[src/rtl/control_sequencer_if.sv]
// Handshake and control bundle between the instruction front end and control_sequencer.
interface control_sequencer_if #(
  parameter int unsigned OP_W    = 5,
  parameter int unsigned ALUOP_W = 5
);
  logic               in_valid;
  logic               in_ready;
  logic [OP_W-1:0]    opcode;
  logic [ALUOP_W-1:0] aluop;
  logic               flush;
  logic               md_ready;
  logic               md_exception;
  logic               alu_ovf;
  logic               md_start;
  logic               md_sel;
  logic               md_timeout;
  logic               out_valid;
  logic               br_ctrl;
  logic               jp_ctrl;
  logic               ALUinB_ctrl;
  logic               DMwe_ctrl;
  logic               Rwe_ctrl;
  logic               Rdst_ctrl;
  logic               Rwd_ctrl;
  logic [ALUOP_W-1:0] ALUop_ctrl;
  logic               exc_we;
  logic [2:0]         exc_code;

  modport master (
    output in_valid, opcode, aluop, flush, md_ready, md_exception, alu_ovf,
    input  in_ready, md_start, md_sel, md_timeout, out_valid, br_ctrl, jp_ctrl, ALUinB_ctrl,
           DMwe_ctrl, Rwe_ctrl, Rdst_ctrl, Rwd_ctrl, ALUop_ctrl, exc_we, exc_code
  );

  modport slave (
    input  in_valid, opcode, aluop, flush, md_ready, md_exception, alu_ovf,
    output in_ready, md_start, md_sel, md_timeout, out_valid, br_ctrl, jp_ctrl, ALUinB_ctrl,
           DMwe_ctrl, Rwe_ctrl, Rdst_ctrl, Rwd_ctrl, ALUop_ctrl, exc_we, exc_code
  );
endinterface

[src/rtl/control_sequencer.sv]
// Decodes instructions into registered datapath controls and sequences multi-cycle mul/div.
// Exception status reporting is built only when CTRL_EXC_EN is defined.
module control_sequencer #(
  parameter int unsigned OP_W       = 5,
  parameter int unsigned ALUOP_W    = 5,
  parameter int unsigned MD_TIMEOUT = 64
) (
  input logic                clk,
  input logic                rst,
  control_sequencer_if.slave bus
);
  localparam int unsigned     CntW    = $clog2(MD_TIMEOUT + 1);
  localparam logic [CntW-1:0] CntLast = CntW'(MD_TIMEOUT - 1);

  typedef enum logic [0:0] {StIdle, StMdWait} state_e;

  state_e             state_q, state_d;
  logic [CntW-1:0]    cnt_q, cnt_d;
  logic [ALUOP_W-1:0] md_aluop_q, md_aluop_d;
  logic               md_sel_q, md_sel_d;
  logic               md_start_q, md_start_d;
  logic               md_timeout_q, md_timeout_d;
  logic               out_valid_q, out_valid_d;
  logic               br_q, br_d, jp_q, jp_d, alu_inb_q, alu_inb_d, dm_we_q, dm_we_d;
  logic               rwe_q, rwe_d, rdst_q, rdst_d, rwd_q, rwd_d;
  logic [ALUOP_W-1:0] aluop_q, aluop_d;

  logic is_r, is_j, is_bne, is_jal, is_jr, is_addi, is_blt, is_sw, is_lw, is_md;
  logic in_ready, accept, issue, md_done;

  always_comb begin
    is_r    = bus.opcode == OP_W'(0);
    is_j    = bus.opcode == OP_W'(1);
    is_bne  = bus.opcode == OP_W'(2);
    is_jal  = bus.opcode == OP_W'(3);
    is_jr   = bus.opcode == OP_W'(4);
    is_addi = bus.opcode == OP_W'(5);
    is_blt  = bus.opcode == OP_W'(6);
    is_sw   = bus.opcode == OP_W'(7);
    is_lw   = bus.opcode == OP_W'(8);
    is_md   = is_r & ((bus.aluop == ALUOP_W'(6)) | (bus.aluop == ALUOP_W'(7)));
  end

  assign in_ready = (state_q == StIdle);
  assign accept   = bus.in_valid & in_ready & ~bus.flush;
  assign issue    = accept & ~is_md;
  // The first wait cycle (counter still 0) ignores md_ready; flush always wins.
  assign md_done  = (state_q == StMdWait) & ~bus.flush & bus.md_ready & (cnt_q != '0);

  always_comb begin
    state_d      = state_q;
    cnt_d        = cnt_q;
    md_aluop_d   = md_aluop_q;
    md_sel_d     = md_sel_q;
    md_start_d   = 1'b0;
    md_timeout_d = 1'b0;
    out_valid_d  = 1'b0;
    br_d         = 1'b0;
    jp_d         = 1'b0;
    alu_inb_d    = 1'b0;
    dm_we_d      = 1'b0;
    rwe_d        = 1'b0;
    rdst_d       = 1'b0;
    rwd_d        = 1'b0;
    aluop_d      = '0;
    unique case (state_q)
      StIdle: begin
        if (accept && is_md) begin
          state_d    = StMdWait;
          cnt_d      = '0;
          md_aluop_d = bus.aluop;
          md_sel_d   = (bus.aluop == ALUOP_W'(7));
          md_start_d = 1'b1;
        end else if (issue) begin
          out_valid_d = 1'b1;
          br_d        = is_bne | is_blt;
          jp_d        = is_j | is_jal | is_jr;
          alu_inb_d   = is_addi | is_lw | is_sw;
          dm_we_d     = is_sw;
          rwe_d       = is_r | is_addi | is_lw | is_jal;
          rdst_d      = is_r;
          rwd_d       = is_lw;
          if (is_r) begin
            aluop_d = bus.aluop;
          end else if (is_bne || is_blt) begin
            aluop_d = ALUOP_W'(1);
          end
        end
      end
      StMdWait: begin
        cnt_d = cnt_q + 1'b1;
        if (bus.flush) begin
          state_d = StIdle;
        end else if (md_done) begin
          state_d     = StIdle;
          out_valid_d = 1'b1;
          rwe_d       = 1'b1;
          rdst_d      = 1'b1;
          aluop_d     = md_aluop_q;
        end else if (cnt_q == CntLast) begin
          state_d      = StIdle;
          out_valid_d  = 1'b1;
          md_timeout_d = 1'b1;
        end
      end
      default: state_d = StIdle;
    endcase
  end

  always_ff @(posedge clk or posedge rst) begin
    if (rst) begin
      state_q      <= StIdle;
      cnt_q        <= '0;
      md_aluop_q   <= '0;
      md_sel_q     <= 1'b0;
      md_start_q   <= 1'b0;
      md_timeout_q <= 1'b0;
      out_valid_q  <= 1'b0;
      br_q         <= 1'b0;
      jp_q         <= 1'b0;
      alu_inb_q    <= 1'b0;
      dm_we_q      <= 1'b0;
      rwe_q        <= 1'b0;
      rdst_q       <= 1'b0;
      rwd_q        <= 1'b0;
      aluop_q      <= '0;
    end else begin
      state_q      <= state_d;
      cnt_q        <= cnt_d;
      md_aluop_q   <= md_aluop_d;
      md_sel_q     <= md_sel_d;
      md_start_q   <= md_start_d;
      md_timeout_q <= md_timeout_d;
      out_valid_q  <= out_valid_d;
      br_q         <= br_d;
      jp_q         <= jp_d;
      alu_inb_q    <= alu_inb_d;
      dm_we_q      <= dm_we_d;
      rwe_q        <= rwe_d;
      rdst_q       <= rdst_d;
      rwd_q        <= rwd_d;
      aluop_q      <= aluop_d;
    end
  end

  assign bus.in_ready    = in_ready;
  assign bus.md_start    = md_start_q;
  assign bus.md_sel      = md_sel_q;
  assign bus.md_timeout  = md_timeout_q;
  assign bus.out_valid   = out_valid_q;
  assign bus.br_ctrl     = br_q;
  assign bus.jp_ctrl     = jp_q;
  assign bus.ALUinB_ctrl = alu_inb_q;
  assign bus.DMwe_ctrl   = dm_we_q;
  assign bus.Rdst_ctrl   = rdst_q;
  assign bus.Rwd_ctrl    = rwd_q;
  assign bus.ALUop_ctrl  = aluop_q;

`ifdef CTRL_EXC_EN
  // Nonzero code marks an output whose overflow (or MD exception) raises that code.
  logic [2:0] ovf_code_q, ovf_code_d, md_exc_q, md_exc_d;
  logic       exc_we;

  always_comb begin
    ovf_code_d = 3'd0;
    if (issue && is_r && (bus.aluop == ALUOP_W'(0))) begin
      ovf_code_d = 3'd1;
    end else if (issue && is_addi) begin
      ovf_code_d = 3'd2;
    end else if (issue && is_r && (bus.aluop == ALUOP_W'(1))) begin
      ovf_code_d = 3'd3;
    end
    md_exc_d = (md_done && bus.md_exception) ? (md_sel_q ? 3'd5 : 3'd4) : 3'd0;
  end

  always_ff @(posedge clk or posedge rst) begin
    if (rst) begin
      ovf_code_q <= 3'd0;
      md_exc_q   <= 3'd0;
    end else begin
      ovf_code_q <= ovf_code_d;
      md_exc_q   <= md_exc_d;
    end
  end

  assign exc_we       = out_valid_q & ((bus.alu_ovf & (ovf_code_q != 3'd0)) | (md_exc_q != 3'd0));
  assign bus.exc_we   = exc_we;
  assign bus.exc_code = exc_we ? ((md_exc_q != 3'd0) ? md_exc_q : ovf_code_q) : 3'd0;
  assign bus.Rwe_ctrl = rwe_q & ~exc_we;
`else
  logic unused_exc_inputs;
  assign unused_exc_inputs = bus.alu_ovf ^ bus.md_exception;
  assign bus.exc_we        = 1'b0;
  assign bus.exc_code      = 3'd0;
  assign bus.Rwe_ctrl      = rwe_q;
`endif
endmodule

[src/flat_wrapper.sv]
// flat-port wrapper written by rule: the top's interface ports become plain ports
module control_sequencer_flat 
#(
  parameter int unsigned OP_W       = 5,
  parameter int unsigned ALUOP_W    = 5,
  parameter int unsigned MD_TIMEOUT = 64
)
  (clk, rst, bus_in_valid, bus_opcode, bus_aluop, bus_flush, bus_md_ready, bus_md_exception, bus_alu_ovf, bus_in_ready, bus_md_start, bus_md_sel, bus_md_timeout, bus_out_valid, bus_br_ctrl, bus_jp_ctrl, bus_ALUinB_ctrl, bus_DMwe_ctrl, bus_Rwe_ctrl, bus_Rdst_ctrl, bus_Rwd_ctrl, bus_ALUop_ctrl, bus_exc_we, bus_exc_code);
  control_sequencer_if #(.OP_W(OP_W), .ALUOP_W(ALUOP_W)) bus_i ();
  input logic clk;
  input logic rst;
  input wire logic [$bits(bus_i.in_valid)-1:0] bus_in_valid;
  input wire logic [$bits(bus_i.opcode)-1:0] bus_opcode;
  input wire logic [$bits(bus_i.aluop)-1:0] bus_aluop;
  input wire logic [$bits(bus_i.flush)-1:0] bus_flush;
  input wire logic [$bits(bus_i.md_ready)-1:0] bus_md_ready;
  input wire logic [$bits(bus_i.md_exception)-1:0] bus_md_exception;
  input wire logic [$bits(bus_i.alu_ovf)-1:0] bus_alu_ovf;
  output wire logic [$bits(bus_i.in_ready)-1:0] bus_in_ready;
  output wire logic [$bits(bus_i.md_start)-1:0] bus_md_start;
  output wire logic [$bits(bus_i.md_sel)-1:0] bus_md_sel;
  output wire logic [$bits(bus_i.md_timeout)-1:0] bus_md_timeout;
  output wire logic [$bits(bus_i.out_valid)-1:0] bus_out_valid;
  output wire logic [$bits(bus_i.br_ctrl)-1:0] bus_br_ctrl;
  output wire logic [$bits(bus_i.jp_ctrl)-1:0] bus_jp_ctrl;
  output wire logic [$bits(bus_i.ALUinB_ctrl)-1:0] bus_ALUinB_ctrl;
  output wire logic [$bits(bus_i.DMwe_ctrl)-1:0] bus_DMwe_ctrl;
  output wire logic [$bits(bus_i.Rwe_ctrl)-1:0] bus_Rwe_ctrl;
  output wire logic [$bits(bus_i.Rdst_ctrl)-1:0] bus_Rdst_ctrl;
  output wire logic [$bits(bus_i.Rwd_ctrl)-1:0] bus_Rwd_ctrl;
  output wire logic [$bits(bus_i.ALUop_ctrl)-1:0] bus_ALUop_ctrl;
  output wire logic [$bits(bus_i.exc_we)-1:0] bus_exc_we;
  output wire logic [$bits(bus_i.exc_code)-1:0] bus_exc_code;
  assign bus_i.in_valid = bus_in_valid;
  assign bus_i.opcode = bus_opcode;
  assign bus_i.aluop = bus_aluop;
  assign bus_i.flush = bus_flush;
  assign bus_i.md_ready = bus_md_ready;
  assign bus_i.md_exception = bus_md_exception;
  assign bus_i.alu_ovf = bus_alu_ovf;
  assign bus_in_ready = bus_i.in_ready;
  assign bus_md_start = bus_i.md_start;
  assign bus_md_sel = bus_i.md_sel;
  assign bus_md_timeout = bus_i.md_timeout;
  assign bus_out_valid = bus_i.out_valid;
  assign bus_br_ctrl = bus_i.br_ctrl;
  assign bus_jp_ctrl = bus_i.jp_ctrl;
  assign bus_ALUinB_ctrl = bus_i.ALUinB_ctrl;
  assign bus_DMwe_ctrl = bus_i.DMwe_ctrl;
  assign bus_Rwe_ctrl = bus_i.Rwe_ctrl;
  assign bus_Rdst_ctrl = bus_i.Rdst_ctrl;
  assign bus_Rwd_ctrl = bus_i.Rwd_ctrl;
  assign bus_ALUop_ctrl = bus_i.ALUop_ctrl;
  assign bus_exc_we = bus_i.exc_we;
  assign bus_exc_code = bus_i.exc_code;
  control_sequencer #(.OP_W(OP_W), .ALUOP_W(ALUOP_W), .MD_TIMEOUT(MD_TIMEOUT)) u_core (.clk(clk), .rst(rst), .bus(bus_i));
endmodule
[config.mk]
export PLATFORM = ihp-sg13g2
export DESIGN_NAME = control_sequencer_flat
export DESIGN_NICKNAME = d
export VERILOG_FILES = /design/src/rtl/control_sequencer_if.sv /design/src/rtl/control_sequencer.sv /design/src/flat_wrapper.sv
export SDC_FILE = /design/constraint.sdc
export NUM_CORES = 1
export LEC_CHECK = 0
export BUFFER_PORTS_ARGS = -buffer_cell sg13g2_buf_2
export CAP_MARGIN = 25
export CELL_PAD_IN_SITES_DETAIL_PLACEMENT = 1
export CELL_PAD_IN_SITES_GLOBAL_PLACEMENT = 1
export CORE_MARGIN = 22
export CORE_UTILIZATION = 46
export CTS_BUF_LIST = sg13g2_buf_8
export DETAILED_ROUTE_END_ITERATION = 10
export GPL_TIMING_DRIVEN = 0
export MAX_ROUTING_LAYER = Metal4
export PLACE_DENSITY = 0.93
export SLEW_MARGIN = 20
export SYNTH_ARGS = -nofsm -noshare
export SYNTH_HDL_FRONTEND = slang
export SYNTH_SLANG_ARGS = --single-unit
[constraint.sdc]
create_clock -name clk -period 2.2 [get_ports clk]
set_input_delay 0.11 -clock clk [delete_from_list [all_inputs] [get_ports clk]]
set_output_delay 0.11 -clock clk [all_outputs]
set_load 0.01 [all_outputs]
[ihp-sg13g2_excerpts/config.mk]
# From ihp-sg13g2/config.mk (excerpt)
# The design's config.mk overrides what is set with ?=.
export DONT_USE_CELLS += \
sg13g2_lgcp_1 \
sg13g2_sighold \
sg13g2_slgcp_1 \
sg13g2_dfrbp_2
export MIN_ROUTING_LAYER    ?= Metal2
export MAX_ROUTING_LAYER    ?= Metal5
[ihp-sg13g2_excerpts/tech.lef]
# From ihp-sg13g2/lef/sg13g2_tech.lef (excerpt)
LAYER Metal1
  TYPE ROUTING ;
  DIRECTION HORIZONTAL ;
  PITCH 0.42 ;
  WIDTH 0.16 ;
END Metal1
LAYER Metal2
  TYPE ROUTING ;
  DIRECTION VERTICAL ;
  PITCH 0.48 ;
  WIDTH 0.20 ;
END Metal2
LAYER Metal3
  TYPE ROUTING ;
  DIRECTION HORIZONTAL ;
  PITCH 0.42 ;
  WIDTH 0.20 ;
END Metal3
LAYER Metal4
  TYPE ROUTING ;
  DIRECTION VERTICAL ;
  PITCH 0.48 ;
  WIDTH 0.20 ;
END Metal4
LAYER Metal5
  TYPE ROUTING ;
  DIRECTION HORIZONTAL ;
  PITCH 0.42 ;
  WIDTH 0.20 ;
END Metal5
# From ihp-sg13g2/lef/sg13g2_stdcell.lef (excerpt)
SITE CoreSite
  CLASS CORE ;
  SIZE 0.48 BY 3.78 ;
END CoreSite
[ihp-sg13g2_excerpts/setRC.tcl]
# From ihp-sg13g2/setRC.tcl (excerpt)
# Resistance in kohm and capacitance in pF, per um of wire. Final timing uses extracted values instead.
set_layer_rc -layer Metal2 -resistance 2.53519E-03 -capacitance 1.69121E-04
set_layer_rc -layer Metal3 -resistance 1.54329E-03 -capacitance 1.82832E-04
set_layer_rc -layer Metal4 -resistance 6.31424E-04 -capacitance 1.66454E-04
set_layer_rc -layer Metal5 -resistance 6.84051E-04 -capacitance 8.57431E-05
set_wire_rc -signal -resistance 2.07259E-03 -capacitance 1.73072E-04
set_wire_rc -clock -resistance 2.48603E-03 -capacitance 1.44812E-04
[ihp-sg13g2_excerpts/cells.lib]
/* Excerpt of the cell library that the flow read, with its values unchanged. It holds, for a
   selection of cell families, the type with the most instances after synthesis. It also covers part
   of the worst setup path after synthesis. Some of that path's arcs have their delay table, with
   only the index points near the path's slews and loads. Of an arc's conditions, only those that
   set its delay on the path are kept. The other tables are samples, cut to their first index
   points. Other cells, attributes and tables are omitted. */
/* ihp-sg13g2/lib/sg13g2_stdcell_typ_1p20V_25C.lib */
library (sg13g2_stdcell_typ_1p20V_25C) {
  delay_model : table_lookup;
  capacitive_load_unit (1,pf);
  leakage_power_unit : "1pW";
  time_unit : "1ns";
  voltage_unit : "1V";
  nom_temperature : 25;
  nom_voltage : 1.2;
  operating_conditions (sg13g2_stdcell_typ_1p20V_25C) {
    process : 1;
    temperature : 25;
    voltage : 1.2;
  }
  lu_table_template (TIMING_DELAY_7x7ds1) {
    variable_1 : input_net_transition;
    variable_2 : total_output_net_capacitance;
  }
  power_lut_template (passive_POWER_7x1ds1) {
    variable_1 : input_transition_time;
  }
  cell (sg13g2_buf_1) {
    area : 7.2576;
    cell_leakage_power : 110.317;
    pin (X) {
      direction : "output";
      function : "A";
    }
    pin (A) {
      direction : "input";
      capacitance : 0.00226339;
      rise_capacitance : 0.00229273;
      fall_capacitance : 0.00223405;
    }
  }
  cell (sg13g2_dfrbpq_1) {
    area : 48.9888;
    cell_leakage_power : 510.516;
    pin (Q) {
      direction : "output";
      function : "IQ";
    }
    pin (CLK) {
      direction : "input";
      capacitance : 0.00276968;
      rise_capacitance : 0.00296935;
      fall_capacitance : 0.00253673;
      internal_power () {
        rise_power (passive_POWER_7x1ds1) {
          index_1 ("0.0186, 0.0966, 0.174");
          values ( \
            "0.0110468, 0.0106605, 0.0106869" \
          );
        }
      }
    }
    pin (D) {
      direction : "input";
      capacitance : 0.00141962;
      rise_capacitance : 0.00140953;
      fall_capacitance : 0.00142972;
    }
    pin (RESET_B) {
      direction : "input";
      capacitance : 0.00508666;
      rise_capacitance : 0.00509659;
      fall_capacitance : 0.00507838;
    }
    ff (IQ,IQN) {
      clear : "RESET_B'";
      clocked_on : "CLK";
      next_state : "D";
    }
  }
  cell (sg13g2_inv_1) {
    area : 5.4432;
    cell_leakage_power : 63.0032;
    pin (Y) {
      direction : "output";
      function : "!(A)";
    }
    pin (A) {
      direction : "input";
      capacitance : 0.00286745;
      rise_capacitance : 0.0029192;
      fall_capacitance : 0.00281571;
    }
  }
  cell (sg13g2_mux2_2) {
    area : 19.9584;
    pin (X) {
      direction : "output";
      function : "(!S*A0)+(S*A1)";
      timing () {
        related_pin : "S";
        timing_sense : negative_unate;
        timing_type : combinational;
        when : "(A0 * !A1)";
        cell_fall (TIMING_DELAY_7x7ds1) {
          index_1 ("0.174, 0.3294");
          index_2 ("0.001, 0.0468");
          values ( \
            "0.214624, 0.293276", \
            "0.245266, 0.323874" \
          );
        }
      }
    }
    pin (A0) {
      direction : "input";
      capacitance : 0.00277208;
      rise_capacitance : 0.00281155;
      fall_capacitance : 0.0027326;
    }
    pin (A1) {
      direction : "input";
      capacitance : 0.00287527;
      rise_capacitance : 0.00291488;
      fall_capacitance : 0.00283566;
    }
    pin (S) {
      direction : "input";
      capacitance : 0.00504218;
      rise_capacitance : 0.0050886;
      fall_capacitance : 0.00499575;
    }
  }
  cell (sg13g2_nand2_1) {
    area : 7.2576;
    cell_leakage_power : 81.2456;
    pin (Y) {
      direction : "output";
      function : "!(A*B)";
    }
    pin (A) {
      direction : "input";
      capacitance : 0.00288593;
      rise_capacitance : 0.00292764;
      fall_capacitance : 0.00284422;
    }
    pin (B) {
      direction : "input";
      capacitance : 0.00297812;
      rise_capacitance : 0.00309603;
      fall_capacitance : 0.0028602;
    }
  }
  cell (sg13g2_nand3_1) {
    area : 9.072;
    pin (Y) {
      direction : "output";
      function : "!(A*B*C)";
      timing () {
        related_pin : "B";
        timing_sense : negative_unate;
        timing_type : combinational;
        cell_fall (TIMING_DELAY_7x7ds1) {
          index_1 ("0.0966, 0.174");
          index_2 ("0.001, 0.0234");
          values ( \
            "0.0793009, 0.223065", \
            "0.0964369, 0.254611" \
          );
        }
      }
    }
    pin (A) {
      direction : "input";
      capacitance : 0.00287977;
      rise_capacitance : 0.00291574;
      fall_capacitance : 0.0028438;
    }
    pin (B) {
      direction : "input";
      capacitance : 0.00300949;
      rise_capacitance : 0.00311491;
      fall_capacitance : 0.00290407;
    }
    pin (C) {
      direction : "input";
      capacitance : 0.00297917;
      rise_capacitance : 0.00310025;
      fall_capacitance : 0.00285809;
    }
  }
  cell (sg13g2_nor3_2) {
    area : 16.3296;
    pin (Y) {
      direction : "output";
      function : "!(A+B+C)";
      timing () {
        related_pin : "A";
        timing_sense : negative_unate;
        timing_type : combinational;
        cell_rise (TIMING_DELAY_7x7ds1) {
          index_1 ("0.0186, 0.0966, 0.174");
          index_2 ("0.001, 0.0468");
          values ( \
            "0.0698204, 0.274513", \
            "0.0948904, 0.301871", \
            "0.109775, 0.323608" \
          );
        }
      }
      timing () {
        related_pin : "C";
        timing_sense : negative_unate;
        timing_type : combinational;
        cell_rise (TIMING_DELAY_7x7ds1) {
          index_1 ("0.0966, 0.174, 0.3294");
          index_2 ("0.001, 0.0468");
          values ( \
            "0.0695274, 0.282839", \
            "0.0837911, 0.313448", \
            "0.103388, 0.372808" \
          );
        }
      }
    }
    pin (A) {
      direction : "input";
      capacitance : 0.00575969;
      rise_capacitance : 0.00569391;
      fall_capacitance : 0.00582547;
    }
    pin (B) {
      direction : "input";
      capacitance : 0.0057518;
      rise_capacitance : 0.00575015;
      fall_capacitance : 0.00575344;
    }
    pin (C) {
      direction : "input";
      capacitance : 0.00557185;
      rise_capacitance : 0.00574315;
      fall_capacitance : 0.00540054;
    }
  }
  cell (sg13g2_o21ai_1) {
    area : 9.072;
    cell_leakage_power : 126.64;
    pin (Y) {
      direction : "output";
      function : "!((A1+A2)*B1)";
    }
    pin (A1) {
      direction : "input";
      capacitance : 0.00337155;
      rise_capacitance : 0.00346418;
      fall_capacitance : 0.00327892;
    }
    pin (A2) {
      direction : "input";
      capacitance : 0.0033406;
      rise_capacitance : 0.00352754;
      fall_capacitance : 0.00315366;
    }
    pin (B1) {
      direction : "input";
      capacitance : 0.00320963;
      rise_capacitance : 0.00329962;
      fall_capacitance : 0.00311964;
    }
  }
}
; After elaboration in Yosys (flattened, before gate mapping)
; Index checks and enable logic that the tools add are counted.
[word_totals]
reg_bits = 29
latchBits = 0
ramBits = 0
romBits = 0
input_bits = 17
out_inout_bits = 21
wordCells = 99
memories = 0
[classes]
addsub = 1
mul = 0
div_mod_pow = 0
n_lt_le_gt_ge = 0
eq_ne = 12
shift = 0
mux = 47
bitwise_logic = 19
n_reduce_logical = 5
[op_table]
columns = cell, count
row1 = 1-bit two-way mux, 35
row2 = 5-bit by 3-bit == test with 1-bit output (second input constant), 6
row3 = 5-bit two-way mux, 5
row4 = 7-bit one-hot mux with 2 select lines, 1
row5 = 5-bit by 2-bit == test with 1-bit output (second input constant), 2
row6 = 5-bit one-hot mux with 2 select lines, 1
row7 = 1-bit bitwise OR, 9
row8 = 1-bit one-hot mux with 2 select lines, 4
row9 = 7-bit by 1-bit adder with 7-bit output (second input constant), 1
row10 = 1-bit bitwise AND, 7
row11 = 7-bit by 6-bit == test with 1-bit output (second input constant), 1
row12 = 7-bit two-way mux, 1
row13 = 7-bit nonzero test, 1
row14 = 5-bit by 1-bit == test with 1-bit output (second input constant), 1
row15 = 5-bit by 4-bit == test with 1-bit output (second input constant), 1
row16 = 5-bit logical NOT, 1
row17 = 1-bit inverter, 3
row18 = 2-bit != test (second input constant), 1
row19 = 2-bit AND reduction, 1
row20 = 1-bit logical AND, 1
row21 = 1-bit logical OR, 1

; Depth between registers and ports, before layout
[logic_depth]
depth_word = 8
depth_mapped = 5
mapped_depth_nobuf = 4

; Least setup slack after synthesis
; No wires, ideal clock.
[synth_path]
path_type = input to register
from = input bus_opcode[0]
to = register u_core.md_sel_q (netlist: u_core.bus.md_sel)
setup_ns = 0.123
t_arrival_ns = 0.805
t_required_ns = 2.077
path_slack_ns = 1.272
stages = 4
n_path_buf = 0
cell_sequence = nor3_2 nand3_1 nor3_2 mux2_2
[synth_via]
elab_chain_cells = 4
[synth_lines]
columns = item, line_no
row1 = from (decl), flat_wrapper.sv:13  ; input wire logic [$bits(bus_i.opcode)-1:0] bus_opcode;
row2 = 5-bit logical NOT, control_sequencer.sv:32  ; is_r = bus.opcode == OP_W'(0);
row3 = 1-bit bitwise AND, control_sequencer.sv:41  ; is_md = is_r & ((bus.aluop == ALUOP_W'(6)) | (bus.aluop == ALUOP_W'(7)));
row4 = 1-bit logical AND, control_sequencer.sv:68  ; if (accept && is_md) begin
row5 = 2-bit AND reduction (no line), --
row6 = to (signal assigned), control_sequencer.sv:131  ; md_sel_q <= md_sel_d;
row7 = to (decl), control_sequencer.sv:20  ; logic md_sel_q, md_sel_d;
; No other way between the ends.
; A chain may end at the register's enable or synchronous reset.

; Worst setup path in the final report
[layout_path]
from = input bus_opcode[0]
to = register u_core.cnt_q[4]
[layout_via]
elab_chain_cells = 4
[layout_lines]
columns = item, line_no
row1 = 5-bit logical NOT, control_sequencer.sv:32
row2 = 1-bit bitwise AND, control_sequencer.sv:41
row3 = 1-bit logical AND, control_sequencer.sv:68
row4 = 2-bit != test (no line), --
row5 = to (signal assigned), control_sequencer.sv:129  ; cnt_q <= cnt_d;
row6 = to (decl), control_sequencer.sv:18  ; logic [CntW-1:0] cnt_q, cnt_d;
; No other way between the ends.

; The excerpt's cells in the synthesized netlist
[synth_cell_usage]
columns = lib_cell, count, total_area_um2
row1 = dfrbpq_1, 29, 1420.7
row2 = nand2_1, 17, 123.4
row3 = o21ai_1, 16, 145.2
row4 = nand3_1, 12, 108.9
row5 = inv_1, 10, 54.4
row6 = buf_1, 6, 43.5
row7 = mux2_2, 2, 39.9
row8 = nor3_2, 2, 32.7
row9 = types not in the excerpt (20), 47, 508.0
row10 = total, 141, 2476.6

; Cell delays on the worst setup path before layout
; No wires, ideal clock.
[synth_launch]
path_type = input to register
input_arrival_ns = 0.1100
[synth_path_arcs]
columns = lib_cell, arc, edges, in_slew_ns, output_load_pF, cell_delay_ns
row1 = nor3_2, A->Y, fall->rise, 0.0000, 0.0154, 0.1279
row2 = nand3_1, B->Y, rise->fall, 0.1301, 0.0108, 0.1522
row3 = nor3_2, C->Y, fall->rise, 0.1213, 0.0260, 0.1934
row4 = mux2_2, S->X, rise->fall, 0.2042, 0.0014, 0.2213
[synth_path_end]
t_arrival_ns = 0.8049
t_required_ns = 2.0770
path_slack_ns = 1.2721

==> results.sh <==
export IMPL_p_leak_nw=132
export IMPL_place_congestion=0.643
export IMPL_worstHoldStart="bus_aluop[4]"
export IMPL_dr_pass1_iters=4
export IMPL_drv_fanout=0
export IMPL_power_density_nw_per_um2=412
export IMPL_fp_coreArea_sq_um=5240
export IMPL_ir_drop_mv=2.33
export IMPL_period_share_pct=56.8
export IMPL_cts_root_buf="buf_8"
export IMPL_cts_setup_buffers=0
export IMPL_critPathKind="input port to register"
export IMPL_worstHoldPathType="input port to register"
export IMPL_grt_max_degree=9
export IMPL_tns_ns=0
export IMPL_synthCells=141
export IMPL_die_area_sq_um=13800
export IMPL_dr_wl_metal4_microns=115
export IMPL_cts_sinks=29
export IMPL_drt_wl_total_mm=5.14
export IMPL_synth_cell_type_count=28
export IMPL_nWellTaps=0
export IMPL_synth_top_area_share_pct=57.4
export IMPL_rows=19
export IMPL_synthTopCellsByArea="dfrbpq_1 (57%), o21ai_1 (5.9%), nand2_1 (5.0%), nand3_1 (4.4%), inv_1 (2.2%)"
export IMPL_max_freq_mhz=800
export IMPL_hold_violations=0
export IMPL_track_usage_pct=7.75
export IMPL_grt_pass1_wl_mm=8.28
export IMPL_period_needed_ns=1.25
export IMPL_cts_tree="built"
export IMPL_path_clk_slew_ns=0.02
export IMPL_cts_buffer_depth=2
export IMPL_crit_fanout=8
export IMPL_synth_common_cells="dfrbpq_1 (29), nand2_1 (17), o21ai_1 (16)"
export IMPL_vias_per_cell=6.02
export IMPL_grt_util_metal3_pct=7.80
export IMPL_use_metal2_pct=15.4
export IMPL_portBuffers=31
export IMPL_worst_slew_pin_slew_ns=0.279
export IMPL_clkLatencyLatePin_ns=0.17
export IMPL_cts_resized=0
export IMPL_ys_flop_type="dfrbpq_1"
export IMPL_worst_endpoint_required_ns=2.23
export IMPL_maxSlewViolCount=0
export IMPL_yosys_cell_count_top_type="dfrbpq_1"
export IMPL_critPathLaunchType="input port"
export IMPL_path_buf_inv=3
export IMPL_busiest_layer="Metal2"
export IMPL_avgSynthCellArea_sq_um=17.6
export IMPL_cap_viol_max_count=0
export IMPL_antenna_found_initial=0
export IMPL_wl_metal3_mm=2.07
export IMPL_crit_top_cell="nor3_2"
export IMPL_rsz0062_at_grt="no"
export IMPL_start_util_pct=47.3
export IMPL_die_h_microns=117
export IMPL_crit_chain="buf_2 -> nor3_2 -> nand3_1 -> nor3_2 -> buf_8 -> buf_1 -> o21ai_1"
export IMPL_setup_viol=0
export IMPL_drive_above_1_share_pct=25.6
export IMPL_critPathTopFamily="simple AND/OR/NAND/NOR gates"
export IMPL_yosysTopAreaCell="dfrbpq_1"
export IMPL_drc=0
export IMPL_overflow=0
export IMPL_diodes=0
export IMPL_num_io_pins=38
export IMPL_nFillCells=357
export IMPL_drtAntennaViolNets=0
export IMPL_place_hpwl_mm=3.84
export IMPL_vias=1174
export IMPL_seq_area_frac_synth_pct=57.4
export IMPL_yosys_warnings=1
export IMPL_max_stage_delay_ns=0.26
export IMPL_arrival_ns=1.28
export IMPL_synth_seq_cells=29
export IMPL_grtUsagemetal4_pct=0.0346
export IMPL_die_w_microns=117
export IMPL_top_register="u_core.cnt_q"
export IMPL_worstSetupEndpointType="register"
export IMPL_syn2layout_area_growth_pct=23.8
export IMPL_cts_buffers=9
export IMPL_critPathLaunch="bus_opcode[0]"
export IMPL_synth_area_sq_um=2480
export IMPL_wl_per_cell_microns=26.3
export IMPL_dr_first_iter_drc_count=40
export IMPL_finClkSkew_ns=0.00344
export IMPL_relSlewSlack_pct=88.9
export IMPL_largest_reg_flops=7
export IMPL_grt_pass1_vias=1244
export IMPL_cp_slowest_cell="nor3_2"
export IMPL_wl_metal2_mm=2.95
export IMPL_htreeDepth=3
export IMPL_rr_startpoint="u_core.state_q"
export IMPL_dp_slack_ns=0.778
export IMPL_fin_nets=211
export IMPL_ctsHoldBuffers=0
export IMPL_status="finished, final reports clean"
export IMPL_setup_ws_ns=0.951
[metal layers]
layer / vias up / part of all wire [%]
Metal5: - / 0
Metal4: 0 / 2.2
Metal3: 24 / 40
Metal2: 552 / 57
Metal1: 598 / -
[layout by cell type, fill, tap and decap left out, types with 3 or more instances in the layout]
cell type,synthesis,final
buf_2,0,31
dfrbpq_1,29,29
nand2_1,17,17
o21ai_1,16,16
buf_1,6,14
inv_1,10,13
nand3_1,12,12
buf_8,1,10
nor2_1,6,6
a21oi_1,4,4
or2_2,4,4
nor2b_1,4,4
tielo,1,4
nand3b_1,3,3
nand2b_1,3,3
and2_1,3,3
xnor2_1,3,3
[stage by stage]
step	std cells	utilization [%]	hold WS [ns]	cell area [sq um]	total power, mW
after floorplan	144	-	0.204	2500	0.781
after global placement	175	53.0	0.266	2780	0.802
after detailed placement	183	54.2	0.267	2840	0.810
after CTS	195	58.5	0.131	3070	1.27
after global routing	195	58.5	0.138	3070	1.30
final	195	58.5	0.137	3070	1.26
[logic make-up (layout without fill, tap and decap cells)]
| logic type | count (synthesis) | after routing | share of synthesized area, % |
|---|---|---|---|
| AND/OR/NAND/NOR | 65 | 65 | 24.7 |
| flip-flops | 29 | 29 | 57.4 |
| multiplexers | 2 | 2 | 1.61 |
| other | 1 | 4 | 0.293 |
| XOR/XNOR | 5 | 5 | 2.93 |
| AO/OA/AOI/OAI | 22 | 22 | 8.20 |
| buffers and inverters | 17 | 68 | 4.91 |
[area by class of cell]
class	instances	area, sq um	area share, %
Inverter	10	54.4	1.78
Clock inverter	3	16.3	0.533
Clock buffer	9	212	6.92
Timing Repair Buffer	39	339	11.1
Tie cell	4	29.0	0.947
Multi-Input combinational cell	94	927	30.2
Sequential cell	29	1420	46.3
Buffer	7	67.1	2.19
[path summary, 6_finish.rpt]
| path | end | slack [ns] | depth (start not counted) |
|---|---|---|---|
| setup reg to reg | u_core.state_q | 0.97 | 7 |
| setup / recovery | u_core.cnt_q[4] | 0.95 | 7 |
| max in group asynchronous | u_core.bus.out_valid | 1.51 | 4 |
| hold reg to reg | u_core.md_aluop_q[4] | 0.27 | 1 |
| hold / removal | u_core.bus.ALUop_ctrl[4] | 0.14 | 3 |
| min in group asynchronous | u_core.bus.br_ctrl | 0.38 | 3 |
[worst register-to-register path, stage delays in order (launching register included)]
cell	delay, ns
dfrbpq_1	0.18
buf_1	0.10
buf_1	0.19
inv_1	0.09
buf_1	0.11
buf_1	0.15
nor4_1	0.18
or2_2	0.12
[power breakdown]
group,internal [mW],total [mW],switching (mW)
Combinational,0.0297,0.0681,0.0384
Clock,0.303,0.459,0.155
Sequential,0.725,0.738,0.0126
Note: power is estimated with default switching activity, not from simulation.
